==> src/rtl/apb_master_if.sv <==
// Command, response and APB signal bundle between the APB requester and its users.
// The master modport is the requester's view; slave is the opposite side (command source plus completer).
interface apb_master_if #(
   parameter int AWIDTH = 4,
   parameter int DWIDTH = 8
);
   logic              cmd_valid;
   logic              cmd_ready;
   logic              cmd_write;
   logic [AWIDTH-1:0] cmd_addr;
   logic [DWIDTH-1:0] cmd_wdata;
   logic              rsp_valid;
   logic              rsp_ready;
   logic [DWIDTH-1:0] rsp_rdata;
   logic              rsp_err;
   logic              rsp_timeout;
   logic              busy;
   logic              PSEL;
   logic              PENABLE;
   logic              PWRITE;
   logic [AWIDTH-1:0] PADDR;
   logic [DWIDTH-1:0] PWDATA;
   logic [DWIDTH-1:0] PRDATA;
   logic              PREADY;
   logic              PSLVERR;

   modport master (
      input  cmd_valid, cmd_write, cmd_addr, cmd_wdata, rsp_ready, PRDATA, PREADY, PSLVERR,
      output cmd_ready, rsp_valid, rsp_rdata, rsp_err, rsp_timeout, busy,
             PSEL, PENABLE, PWRITE, PADDR, PWDATA
   );

   modport slave (
      output cmd_valid, cmd_write, cmd_addr, cmd_wdata, rsp_ready, PRDATA, PREADY, PSLVERR,
      input  cmd_ready, rsp_valid, rsp_rdata, rsp_err, rsp_timeout, busy,
             PSEL, PENABLE, PWRITE, PADDR, PWDATA
   );
endinterface

==> src/rtl/apb_master.sv <==
// APB requester: one valid/ready command becomes one SETUP/ACCESS transfer, answered on a response channel.
// Optional PREADY timeout abort is built only when APB_TIMEOUT_EN is defined.
module apb_master #(
   parameter int AWIDTH         = 4,
   parameter int DWIDTH         = 8,
   parameter int TIMEOUT_CYCLES = 16
) (
   input  logic         PCLK,
   input  logic         PRESET,
   apb_master_if.master bus
);
   typedef enum logic [1:0] {S_IDLE, S_SETUP, S_ACCESS, S_RESP} state_t;

   state_t            r_state, w_next_state;
   logic              r_cmd_ready, w_cmd_ready;
   logic              r_psel, w_psel;
   logic              r_penable, w_penable;
   logic              r_pwrite, w_pwrite;
   logic [AWIDTH-1:0] r_paddr, w_paddr;
   logic [DWIDTH-1:0] r_pwdata, w_pwdata;
   logic              r_rsp_valid, w_rsp_valid;
   logic [DWIDTH-1:0] r_rsp_rdata, w_rsp_rdata;
   logic              r_rsp_err, w_rsp_err;
   logic              r_rsp_timeout, w_rsp_timeout;
   logic              r_busy, w_busy;
   logic              w_timeout_hit;

`ifdef APB_TIMEOUT_EN
   localparam int CW = $clog2(TIMEOUT_CYCLES + 1);
   logic [CW-1:0] r_to_cnt;

   // Held at zero outside ACCESS, so it is clear on every entry to ACCESS.
   always_ff @(posedge PCLK) begin
      if (PRESET || r_state != S_ACCESS) begin
         r_to_cnt <= '0;
      end else if (!bus.PREADY) begin
         r_to_cnt <= r_to_cnt + 1'b1;
      end
   end

   assign w_timeout_hit = (r_state == S_ACCESS) && !bus.PREADY &&
                          (r_to_cnt == CW'(TIMEOUT_CYCLES - 1));
`else
   // No abort path: the limit is never negative, so this is constant false.
   assign w_timeout_hit = (TIMEOUT_CYCLES < 0);
`endif

   always_ff @(posedge PCLK) begin
      if (PRESET) begin
         r_state <= S_IDLE;
      end else begin
         r_state <= w_next_state;
      end
   end

   always_comb begin
      w_next_state  = r_state;
      w_pwrite      = r_pwrite;
      w_paddr       = r_paddr;
      w_pwdata      = r_pwdata;
      w_rsp_rdata   = r_rsp_rdata;
      w_rsp_err     = r_rsp_err;
      w_rsp_timeout = r_rsp_timeout;
      case (r_state)
         S_IDLE: begin
            if (bus.cmd_valid && r_cmd_ready) begin
               w_next_state = S_SETUP;
               w_pwrite     = bus.cmd_write;
               w_paddr      = bus.cmd_addr;
               w_pwdata     = bus.cmd_write ? bus.cmd_wdata : '0;
            end
         end
         S_SETUP: w_next_state = S_ACCESS;
         S_ACCESS: begin
            if (bus.PREADY) begin
               w_next_state  = S_RESP;
               w_rsp_rdata   = r_pwrite ? '0 : bus.PRDATA;
               w_rsp_err     = bus.PSLVERR;
               w_rsp_timeout = 1'b0;
            end else if (w_timeout_hit) begin
               w_next_state  = S_RESP;
               w_rsp_rdata   = '0;
               w_rsp_err     = 1'b1;
               w_rsp_timeout = 1'b1;
            end
         end
         S_RESP: begin
            if (r_rsp_valid && bus.rsp_ready) begin
               w_next_state = S_IDLE;
            end
         end
         default: w_next_state = S_IDLE;
      endcase
      // Outputs are registered copies of what the next state presents.
      w_cmd_ready = (w_next_state == S_IDLE);
      w_psel      = (w_next_state == S_SETUP) || (w_next_state == S_ACCESS);
      w_penable   = (w_next_state == S_ACCESS);
      w_rsp_valid = (w_next_state == S_RESP);
      w_busy      = (w_next_state != S_IDLE);
   end

   always_ff @(posedge PCLK) begin
      if (PRESET) begin
         r_cmd_ready   <= 1'b0;
         r_psel        <= 1'b0;
         r_penable     <= 1'b0;
         r_pwrite      <= 1'b0;
         r_paddr       <= '0;
         r_pwdata      <= '0;
         r_rsp_valid   <= 1'b0;
         r_rsp_rdata   <= '0;
         r_rsp_err     <= 1'b0;
         r_rsp_timeout <= 1'b0;
         r_busy        <= 1'b0;
      end else begin
         r_cmd_ready   <= w_cmd_ready;
         r_psel        <= w_psel;
         r_penable     <= w_penable;
         r_pwrite      <= w_pwrite;
         r_paddr       <= w_paddr;
         r_pwdata      <= w_pwdata;
         r_rsp_valid   <= w_rsp_valid;
         r_rsp_rdata   <= w_rsp_rdata;
         r_rsp_err     <= w_rsp_err;
         r_rsp_timeout <= w_rsp_timeout;
         r_busy        <= w_busy;
      end
   end

   assign bus.cmd_ready   = r_cmd_ready;
   assign bus.PSEL        = r_psel;
   assign bus.PENABLE     = r_penable;
   assign bus.PWRITE      = r_pwrite;
   assign bus.PADDR       = r_paddr;
   assign bus.PWDATA      = r_pwdata;
   assign bus.rsp_valid   = r_rsp_valid;
   assign bus.rsp_rdata   = r_rsp_rdata;
   assign bus.rsp_err     = r_rsp_err;
   assign bus.rsp_timeout = r_rsp_timeout;
   assign bus.busy        = r_busy;
endmodule

==> src/flat_wrapper.sv <==
// flat-port wrapper written by rule: the top's interface ports become plain ports
module apb_master_flat 
#(
   parameter int AWIDTH         = 4,
   parameter int DWIDTH         = 8,
   parameter int TIMEOUT_CYCLES = 16
)
  (PCLK, PRESET, bus_cmd_valid, bus_cmd_write, bus_cmd_addr, bus_cmd_wdata, bus_rsp_ready, bus_PRDATA, bus_PREADY, bus_PSLVERR, bus_cmd_ready, bus_rsp_valid, bus_rsp_rdata, bus_rsp_err, bus_rsp_timeout, bus_busy, bus_PSEL, bus_PENABLE, bus_PWRITE, bus_PADDR, bus_PWDATA);
  apb_master_if #(.AWIDTH(AWIDTH), .DWIDTH(DWIDTH)) bus_i ();
  input  logic PCLK;
  input  logic PRESET;
  input wire logic [$bits(bus_i.cmd_valid)-1:0] bus_cmd_valid;
  input wire logic [$bits(bus_i.cmd_write)-1:0] bus_cmd_write;
  input wire logic [$bits(bus_i.cmd_addr)-1:0] bus_cmd_addr;
  input wire logic [$bits(bus_i.cmd_wdata)-1:0] bus_cmd_wdata;
  input wire logic [$bits(bus_i.rsp_ready)-1:0] bus_rsp_ready;
  input wire logic [$bits(bus_i.PRDATA)-1:0] bus_PRDATA;
  input wire logic [$bits(bus_i.PREADY)-1:0] bus_PREADY;
  input wire logic [$bits(bus_i.PSLVERR)-1:0] bus_PSLVERR;
  output wire logic [$bits(bus_i.cmd_ready)-1:0] bus_cmd_ready;
  output wire logic [$bits(bus_i.rsp_valid)-1:0] bus_rsp_valid;
  output wire logic [$bits(bus_i.rsp_rdata)-1:0] bus_rsp_rdata;
  output wire logic [$bits(bus_i.rsp_err)-1:0] bus_rsp_err;
  output wire logic [$bits(bus_i.rsp_timeout)-1:0] bus_rsp_timeout;
  output wire logic [$bits(bus_i.busy)-1:0] bus_busy;
  output wire logic [$bits(bus_i.PSEL)-1:0] bus_PSEL;
  output wire logic [$bits(bus_i.PENABLE)-1:0] bus_PENABLE;
  output wire logic [$bits(bus_i.PWRITE)-1:0] bus_PWRITE;
  output wire logic [$bits(bus_i.PADDR)-1:0] bus_PADDR;
  output wire logic [$bits(bus_i.PWDATA)-1:0] bus_PWDATA;
  assign bus_i.cmd_valid = bus_cmd_valid;
  assign bus_i.cmd_write = bus_cmd_write;
  assign bus_i.cmd_addr = bus_cmd_addr;
  assign bus_i.cmd_wdata = bus_cmd_wdata;
  assign bus_i.rsp_ready = bus_rsp_ready;
  assign bus_i.PRDATA = bus_PRDATA;
  assign bus_i.PREADY = bus_PREADY;
  assign bus_i.PSLVERR = bus_PSLVERR;
  assign bus_cmd_ready = bus_i.cmd_ready;
  assign bus_rsp_valid = bus_i.rsp_valid;
  assign bus_rsp_rdata = bus_i.rsp_rdata;
  assign bus_rsp_err = bus_i.rsp_err;
  assign bus_rsp_timeout = bus_i.rsp_timeout;
  assign bus_busy = bus_i.busy;
  assign bus_PSEL = bus_i.PSEL;
  assign bus_PENABLE = bus_i.PENABLE;
  assign bus_PWRITE = bus_i.PWRITE;
  assign bus_PADDR = bus_i.PADDR;
  assign bus_PWDATA = bus_i.PWDATA;
  apb_master #(.AWIDTH(AWIDTH), .DWIDTH(DWIDTH), .TIMEOUT_CYCLES(TIMEOUT_CYCLES)) u_core (.PCLK(PCLK), .PRESET(PRESET), .bus(bus_i));
endmodule
==> config.mk <==
export PLATFORM = ihp-sg13g2
export DESIGN_NAME = apb_master_flat
export DESIGN_NICKNAME = d
export VERILOG_FILES = /design/src/rtl/apb_master_if.sv /design/src/rtl/apb_master.sv /design/src/flat_wrapper.sv
export SDC_FILE = /design/constraint.sdc
export NUM_CORES = 1
export LEC_CHECK = 0
export BUFFER_PORTS_ARGS = -buffer_cell sg13g2_buf_2
export CAP_MARGIN = 40
export CORE_UTILIZATION = 54
export CTS_CLUSTER_SIZE = 8
export DETAILED_ROUTE_END_ITERATION = 16
export PLACE_DENSITY = 0.86
export RECOVER_POWER = 50
export SYNTH_ARGS = -nofsm -noshare
export SYNTH_HDL_FRONTEND = slang
export SYNTH_SLANG_ARGS = --single-unit
==> constraint.sdc <==
create_clock -name PCLK -period 1.75 [get_ports PCLK]
set_clock_uncertainty 0.05 [all_clocks]
set_input_delay 0 -clock PCLK [delete_from_list [all_inputs] [get_ports PCLK]]
set_output_delay 0 -clock PCLK [all_outputs]
set_load 0.02 [all_outputs]
==> impl_metrics.toml, run 1 <==
[outcome]
run_status = "finished clean"

[layout]
layout_common_cells = "36 x buf_1, 35 x buf_2, 29 x dfrbpq_1, 29 x tiehi, 24 x dlygate4sd3_1"
area_delta_synth_final_pct = 39.3
drive_above_1_share_pct = 19.1
finalInstanceArea_um2 = 3580
final_common_cell = "buf_1"
fin_nets = 277
diodes = 0

[synthesis]
synth_cell_types = 26
synthesis.area_um2 = 2570
ys_seq_area_share_pct = 55.2
ys_ff_latch = 29
synth-warning-count = 1
syn_area_per_cell_um2 = 18.9
synthCells = 136

[pwr]
ir_drop_mv = 1.49
clkPwrFrac_pct = 18.4
switching_share_pct = 18.2
p_leak_nw = 76.4
p_int_w = 0.00113
power_frac_seq_pct = 69.0
p_comb_share_pct = 12.6
p_sw_w = 0.000250
powerDensity_nw_per_um2 = 384

[sta]
final-hold-violation-count = 0
setup_ws_ps = 579
rsz0062_at_grt = "false"
fin_crit_sh_pct = 66.9
worst_slew_pin_slew_ps = 329
setup_tns_ps = 0
drv_fanout = 0
maxSlewHeadroom_pct = 86.9
max_freq_mhz = 854
setup_viol = 0
slew_viol_final = 0
min_period_ps = 1170

[cts]
cts_sinks = 29
clkSlewWorstSetupHoldPaths_ps = 50
clk_latency_ps = 220
cts_tree = "built"
clockRootBuffer = "buf_2"
cts_buffers = 9
h-tree-depth = 3
cts_buffer_depth = 2
cts_setup_buffers = 0

[worst_setup_path]
end_kind = "register"
crit_path_end = "u_core.bus.PWDATA[7]"
critPathArrivalTime_ps = 1230
r2r_slack_ps = 580
timing.rr.start = "u_core.bus.cmd_ready"
worstPathMaxFanout = 8
crit_start = "u_core.bus.cmd_ready"
crit_type = "register to register"
r2r_cells = 4
r2r_end = "u_core.bus.PWDATA[7]"
crit_required_ps = 1810
critPathLaunchType = "register"

[die]
taps = 0
die_area_um2 = 10800
die_x_um = 104
ioPinCount = 55
rows = 17
core_area_um2 = 4410
die_height_um = 104
initial_utilization_pct = 58.3

[hold_path]
worstHoldStart = "bus_rsp_ready"
hp-class = "input port to register"

[drt]
via_count = 1235
wl_um = 5210
wl_metal2_um = 3150
top_layer = "Metal5"
route.metal3.wl_um = 1970
wl_per_cell_um = 20.8
vias_per_cell = 4.92
detail-route-antenna-nets = 0
remaining_drc_errors = 0
drt_pass1_iterations = 4
routed-wl-metal4_um = 78
drt_iter0_markers = 58

[grt]
grt_max_degree = 9
grt_pass1_vias = 1278
antenna_found_initial = 0
grt-ovfl-total = 0
gr-usage-all-layers_pct = 7.18
grt_pass1_wl_um = 8290

[placement]
gp_congestion = 0.496
placed_cell_area_um2 = 3140
port_buffers = 53
dp_slack_ps = 596
dp_hpwl_um = 3960

[run]
max_cap_violations = 0
[final cells by class]
type	count	area, um^2
clock buffer	9	81.6
clock inverter	3	16.3
fill	187	827
inverter	5	27.2
multi-input combinational	89	931
sequential	29	1420
tie	30	218
timing repair buffer	86	889
[registers in the layout, summed over array words and instances, names as in the netlist, 2 cells and up]
signal,count
u_core.bus.PADDR,4
u_core.bus.PWDATA,8
u_core.bus.rsp_rdata,8
u_core.r_state,2
[metrics by stage]
step / utilization [%] / power [W] / std cells / hold WS, ps
floorplan: - / 0.00107 / 164 / 2.72
global placement: 71.2 / 0.00110 / 215 / 179
detailed placement: 71.2 / 0.00111 / 215 / 187
CTS: 82.4 / 0.00139 / 251 / 10.9
global route: 81.2 / 0.00144 / 251 / 16.7
finish: 81.2 / 0.00138 / 251 / 24.4
[worst max-delay path, cell delays in order, from the launching register on]
cell	delay [ps]
dfrbpq_1	200
nand3b_1	300
buf_1	270
nor3_1	150
a21o_1	90
[routing by layer]
layer	up-vias	global-route usage [%]
Metal2	547	20.9
Metal4	2	0
Metal3	21	9.36
Metal1	665	-
Metal5	-	0
[worst min path at each step]
stage	endpoint	slack (ps)	cells past startpoint
floorplan	u_core.bus.rsp_rdata[0]	3	1
global placement	u_core.bus.PWDATA[1]	180	4
detailed placement	u_core.bus.PWDATA[2]	190	4
CTS	u_core.r_state[0]	10	4
global route	u_core.r_state[0]	20	4
finish	u_core.r_state[0]	20	4
[what timing repair did]
action,in CTS,in global routing
gates resized for setup,0,0
endpoints found under the setup margin,0,0
hold endpoints to repair,23,0
hold buffers,24,0
[cell usage after synthesis]
cell | instances | share of area [%]
o21ai_1 | 4 | 1.4
nor2_1 | 3 | 0.85
buf_4 | 4 | 2.3
nand3_1 | 1 | 0.35
buf_8 | 2 | 1.8
nand4_1 | 1 | 0.42
a21oi_1 | 8 | 2.8
a21o_1 | 13 | 6.4
buf_16 | 1 | 1.8
and2_1 | 2 | 0.71
tielo | 1 | 0.28
a21oi_2 | 1 | 0.56
dfrbpq_1 | 29 | 55
nor2_2 | 1 | 0.42
inv_1 | 5 | 1.1
nor2b_1 | 9 | 3.2
mux2_1 | 2 | 1.4
tiehi | 1 | 0.28
nor3_1 | 3 | 1.1
nand2b_2 | 1 | 0.56
nand2_1 | 17 | 4.8
nand3b_1 | 2 | 0.99
nand2b_1 | 10 | 3.5
nor3_2 | 10 | 6.3
buf_1 | 4 | 1.1
or2_1 | 1 | 0.35
[logic make-up (layout without fill, tap and decap cells)]
| logic type | after synthesis | after routing | synth area share (%) |
|---|---|---|---|
| simple gates | 61 | 61 | 23.6 |
| flops | 29 | 29 | 55.2 |
| compound gates | 26 | 26 | 11.2 |
| buf+inv | 16 | 103 | 8.04 |
| other cells | 2 | 30 | 0.564 |
| mux | 2 | 2 | 1.41 |
[power by group through the flow]
stage | combinational [W] | sequential [W] | clock [W]
finish | 0.000174 | 0.000949 | 0.000253
detailed placement | 0.000145 | 0.000963 | 0
global route | 0.000191 | 0.000949 | 0.000296
global placement | 0.000141 | 0.000961 | 0
CTS | 0.000178 | 0.000949 | 0.000260
floorplan | 0.0000904 | 0.000976 | 0
(Power assumes the default switching activity.)
==> inputs of run 2 (changes only) <==
--- a/config.mk
+++ b/config.mk
@@ -7,10 +7,11 @@
 export LEC_CHECK = 0
 export BUFFER_PORTS_ARGS = -buffer_cell sg13g2_buf_2
 export CAP_MARGIN = 40
-export CORE_UTILIZATION = 54
+export CORE_ASPECT_RATIO = 0.7
+export CORE_UTILIZATION = 45
 export CTS_CLUSTER_SIZE = 8
 export DETAILED_ROUTE_END_ITERATION = 16
-export PLACE_DENSITY = 0.86
+export PLACE_DENSITY = 0.76
 export RECOVER_POWER = 50
 export SYNTH_ARGS = -nofsm -noshare
 export SYNTH_HDL_FRONTEND = slang
==> constraint.sdc (replaced) <==
create_clock -name PCLK -period 1 [get_ports PCLK]
set_clock_uncertainty 0.05 [all_clocks]
set_input_delay 0 -clock PCLK [delete_from_list [all_inputs] [get_ports PCLK]]
set_output_delay 0 -clock PCLK [all_outputs]
set_load 0.02 [all_outputs]
==> run 2 against run 1 <==
- power up 91%
- non-clock buffer count up 7
- clock-buffer cell count unchanged
- global-route usage down 0.96 points
- die area up 14%
- core utilization down 12 points
- via count down 4.2%
- flip-flop and latch count unchanged
- critical path type is now input port to register
==> impl_metrics.toml, run 2 (same netlist as run 1, synthesis figures left out) <==
[sta]
drv_fanout = 0
fin_crit_sh_pct = 96.3
final-hold-violation-count = 0
setup_tns_ps = 0
slew_viol_final = 0
maxSlewHeadroom_pct = 93.4
setup_viol = 0
min_period_ps = 963
rsz0062_at_grt = "false"
max_freq_mhz = 1040
worst_slew_pin_slew_ps = 165

[worst_setup_path]
crit_type = "input port to register"
slowest_delay_ps = 360
cp_top_family = "buffers and inverters"
worstPathMaxFanout = 7
r2r_slack_ps = 80
end_kind = "register"
crit_required_ps = 1050
r2r_end = "u_core.bus.rsp_rdata[1]"
crit_buf_inv = 4
critPathArrivalTime_ps = 1010
slowest_stage = "dlygate4sd3_1"
timing.rr.start = "u_core.r_state[0]"
cp_cell_sequence = "dlygate4sd3_1 -> buf_2 -> nand3b_1 -> buf_2 -> buf_1 -> nor3_1 -> a21o_1"
critPathLaunchType = "input port"
cp_common_cell = "buf_2"
r2r_cells = 5

[drt]
vias_per_cell = 4.59
drt_iter0_markers = 64
route.metal3.wl_um = 2210
wl_metal2_um = 2900
drt_pass1_iterations = 4
detail-route-antenna-nets = 0
remaining_drc_errors = 0
via_count = 1183
routed-wl-metal4_um = 61
wl_um = 5180
wl_per_cell_um = 20.1

[placement]
port_buffers = 53
placed_cell_area_um2 = 3230
dpl.cell_count = 218
gp_congestion = 0.507
dp_hpwl_um = 3670

[cts]
cts_buffers = 9
cts_buffer_depth = 2
clk_latency_ps = 220
h-tree-depth = 3
clockRootBuffer = "buf_4"
cts_sinks = 29
cts_tree = "built"
clkSlewWorstSetupHoldPaths_ps = 40

[die]
taps = 0
die_height_um = 98.3
ioPinCount = 55
die_x_um = 125
rows = 16
die_area_um2 = 12300
core_area_um2 = 5430
initial_utilization_pct = 47.4

[layout]
fin_nets = 284
drive_above_1_share_pct = 21.7
finalInstanceArea_um2 = 3760
diodes = 0
final_common_cell = "buf_1"
area_delta_synth_final_pct = 46.2
layout_common_cells = "36 x buf_1, 29 x tiehi, 27 x buf_2, 27 x dfrbpq_1, 25 x dlygate4sd3_1"
stdcell_count = 258

[outcome]
run_status = "finished clean"

[pwr]
powerDensity_nw_per_um2 = 699
p_leak_nw = 127
ir_drop_mv = 6.54
power_w = 0.00263

[run]
max_cap_violations = 0

[grt]
gr-usage-all-layers_pct = 6.22
grt_max_degree = 9
grt_pass1_vias = 1249
grt-ovfl-total = 0
grt_pass1_wl_um = 7980
antenna_found_initial = 0

[hold_path]
hp-class = "input port to register"
min_to = "u_core.bus.PWDATA[3]"
worstHoldStart = "bus_cmd_write"
min_path_cells = 4
[run 2: per-layer routing]
layer   global-route usage [%]  part of all wire (%)  vias to the layer above
Metal2                    16.1                    56                      493
Metal5                       0                     0                        -
Metal3                    9.70                    43                        9
Metal4                       0                   1.2                        0
Metal1                       -                     -                      681
[run 2: layout make-up]
class                           count  area (um^2)
Inverter                            5         27.2
Tie cell                           30          218
Fill cell                         281         1670
Clock inverter                      3         16.3
Sequential cell                    29         1420
Multi-Input combinational cell     89          931
Timing Repair Buffer               93         1010
Clock buffer                        9          131
[run 2: worst register-to-register path: stages, from the launching register on]
cell and delay, ps:
dfrbpq_2 220, nand3b_1 150, buf_8 120, buf_4 90, nand2b_1 80, a21oi_1 80
[run 2: worst max path at each step]
stage / startpoint / end / slack [ps] / depth (start not counted)
floorplan: u_core.bus.cmd_ready / u_core.r_state[0] / 170 / 5
CTS: PRESET / u_core.bus.PADDR[1] / 40 / 7
global route: u_core.r_state[0] / u_core.bus.rsp_rdata[2] / 5 / 5
finish: PRESET / u_core.bus.PWDATA[7] / 40 / 7
global placement: u_core.r_state[0] / u_core.bus.rsp_rdata[5] / 90 / 5
detailed placement: u_core.r_state[1] / u_core.bus.rsp_rdata[2] / 70 / 5
[run 2: timing repair]
| item | in CTS | in global routing |
|---|---|---|
| hold endpoints to repair | 26 | 0 |
| hold buffers | 25 | 0 |
| endpoints found under the setup margin | 0 | 14 |
| gates resized for setup | 0 | 2 |
| setup buffers | 0 | 3 |
[run 2: through the flow]
step           util [%]  hold WS [ps]  worst slack, ps
4_1_cts            69.7          4.10             40.0
5_1_grt            69.3          15.0             5.46
6_report           69.3          7.44             37.2
2_1_floorplan         -          2.72              168
3_3_place_gp       59.5           130             93.2
3_5_place_dp       59.5           139             70.0
[run 2: power by group]
group	internal, W	switching [W]
clock	0.000337	0.000293
combinational	0.000172	0.000160
sequential	0.00165	0.0000205
==> inputs of run 3 (changes only) <==
--- a/config.mk
+++ b/config.mk
@@ -8,9 +8,12 @@
 export BUFFER_PORTS_ARGS = -buffer_cell sg13g2_buf_2
 export CAP_MARGIN = 40
 export CORE_ASPECT_RATIO = 0.7
+export CORE_MARGIN = 24
 export CORE_UTILIZATION = 45
 export CTS_CLUSTER_SIZE = 8
 export DETAILED_ROUTE_END_ITERATION = 16
+export GPL_ROUTABILITY_DRIVEN = 0
+export HOLD_SLACK_MARGIN = 0.1
 export PLACE_DENSITY = 0.76
 export RECOVER_POWER = 50
 export SYNTH_ARGS = -nofsm -noshare
==> run 3 against run 2 <==
- hold slack better by 240 ps
- sequential power about the same
- flip-flop and latch count unchanged
- routed wire length increased by 14%
- first-iteration DRC count rose by 39%
- via count increased by 7.4%
- non-clock buffer count increased by 7
- clock power shrank 3.3%
- final cell count is 2.7% higher
- core utilization rose by 1.6 points
- critical path depth decreased by 1
- clock-buffer cell count is the same
- critical endpoint is now u_core.bus.PWDATA[5]
- largest power group unchanged
==> impl_metrics.toml, run 3 (same netlist as run 1, synthesis figures left out) <==
[outcome]
run_status = "finished clean"

[layout]
area_delta_synth_final_pct = 50.4
finalInstanceArea_um2 = 3870
diodes = 0
fillers = 265
stdcell_count = 265
layout_common_cells = "34 x dlygate4sd3_1, 33 x buf_1, 29 x buf_2, 29 x tiehi, 28 x dfrbpq_1"
final_common_cell = "dlygate4sd3_1"
fin_nets = 291
drive_above_1_share_pct = 21.1

[sta]
maxSlewHeadroom_pct = 93.8
min_period_ps = 972
worst_slew_pin_slew_ps = 155
final-hold-violation-count = 0
max_freq_mhz = 1030
slew_viol_final = 0
setup_tns_ps = 0
rsz0062_at_grt = "false"
drv_fanout = 0
fin_crit_sh_pct = 97.2
setup_viol = 0
holdWs_ps = 246

[run]
max_cap_violations = 0

[grt]
antenna_found_initial = 0
grt_pass1_wl_um = 8960
grt-ovfl-total = 0
gr-usage-all-layers_pct = 5.40
grt_max_degree = 9
grt_pass1_vias = 1352

[placement]
port_buffers = 53
dpl.cell_count = 219
dp_hpwl_um = 4170
placed_cell_area_um2 = 3200

[cts]
cts_buffers = 9
cts_tree = "built"
clkSlewWorstSetupHoldPaths_ps = 40
cts_sinks = 29
clk_latency_ps = 220
cts_buffer_depth = 2
clockRootBuffer = "buf_4"
h-tree-depth = 3

[die]
initial_utilization_pct = 47.1
taps = 0
die_x_um = 138
ioPinCount = 55
rows = 16
die_area_um2 = 15400
core_area_um2 = 5460
die_height_um = 111

[drt]
vias_per_cell = 4.79
remaining_drc_errors = 0
wl_um = 5880
detail-route-antenna-nets = 0
wl_per_cell_um = 22.2
via_count = 1270
drt_pass1_iterations = 4
wl_metal2_um = 3440
route.metal3.wl_um = 2290
routed-wl-metal4_um = 146
drt_iter0_markers = 89

[pwr]
p_leak_nw = 126
ir_drop_mv = 9.95
powerDensity_nw_per_um2 = 679

[worst_setup_path]
end_kind = "register"
crit_type = "input port to register"
critPathArrivalTime_ps = 1020
worstPathMaxFanout = 1
critPathLaunchType = "input port"
crit_required_ps = 1050

[hold_path]
hp-class = "register to register"
run 3: path summary, 6_finish.rpt:
check,startpoint,to,slack [ps],cells past startpoint
worst max-delay path,bus_cmd_wdata[5],u_core.bus.PWDATA[5],30,6
worst min register to register,u_core.bus.rsp_rdata[6],u_core.bus.rsp_rdata[6],250,2
worst max register to register,u_core.bus.cmd_ready,u_core.bus.PWDATA[0],90,4
worst min-delay path,u_core.bus.rsp_rdata[6],u_core.bus.rsp_rdata[6],250,2
run 3: cell type report:
| cell class | instances | area [um^2] | share of cell area (%) |
|---|---|---|---|
| Clock buffer | 9 | 131 | 3.38 |
| Inverter | 5 | 27.2 | 0.703 |
| Tie cell | 30 | 218 | 5.63 |
| Sequential cell | 29 | 1420 | 36.8 |
| Timing Repair Buffer | 100 | 1120 | 29.1 |
| Multi-Input combinational cell | 89 | 931 | 24.1 |
| Clock inverter | 3 | 16.3 | 0.422 |
run 3: power breakdown:
group          switching (W)  internal [W]  total [W]
Sequential         0.0000218       0.00165    0.00167
Clock               0.000272      0.000337   0.000609
Combinational       0.000168      0.000183   0.000350
Total               0.000462       0.00216    0.00263
run 3: per-stage QoR:
stage	utilization, %	setup slack, ps	total power [W]
finish	70.9	27.7	0.00263
global route	70.9	2.91	0.00273
CTS	71.6	24.0	0.00265
detailed placement	58.7	79.5	0.00196
global placement	58.7	89.0	0.00195
floorplan	-	168	0.00187
run 3: timing repair:
action	in CTS	in global routing
resized for setup	0	4
hold buffers	34	0
endpoints found under the hold margin	29	0
endpoints found under the setup margin	0	16
setup buffers	0	0
run 3: worst max-delay path: stages:
cell and delay [ps]:
dlygate4sd3_1 340, buf_2 70, nand2_1 60, dlygate4sd3_1 400
nor3_2 80, a21o_1 80
run 3: layer usage:
| layer | global-route usage [%] | vias to the layer above | share of wire [%] |
|---|---|---|---|
| Metal1 | - | 696 | - |
| Metal2 | 14.9 | 552 | 59 |
| Metal3 | 7.61 | 22 | 39 |
| Metal4 | 0 | 0 | 2.5 |
| Metal5 | 0 | - | 0 |
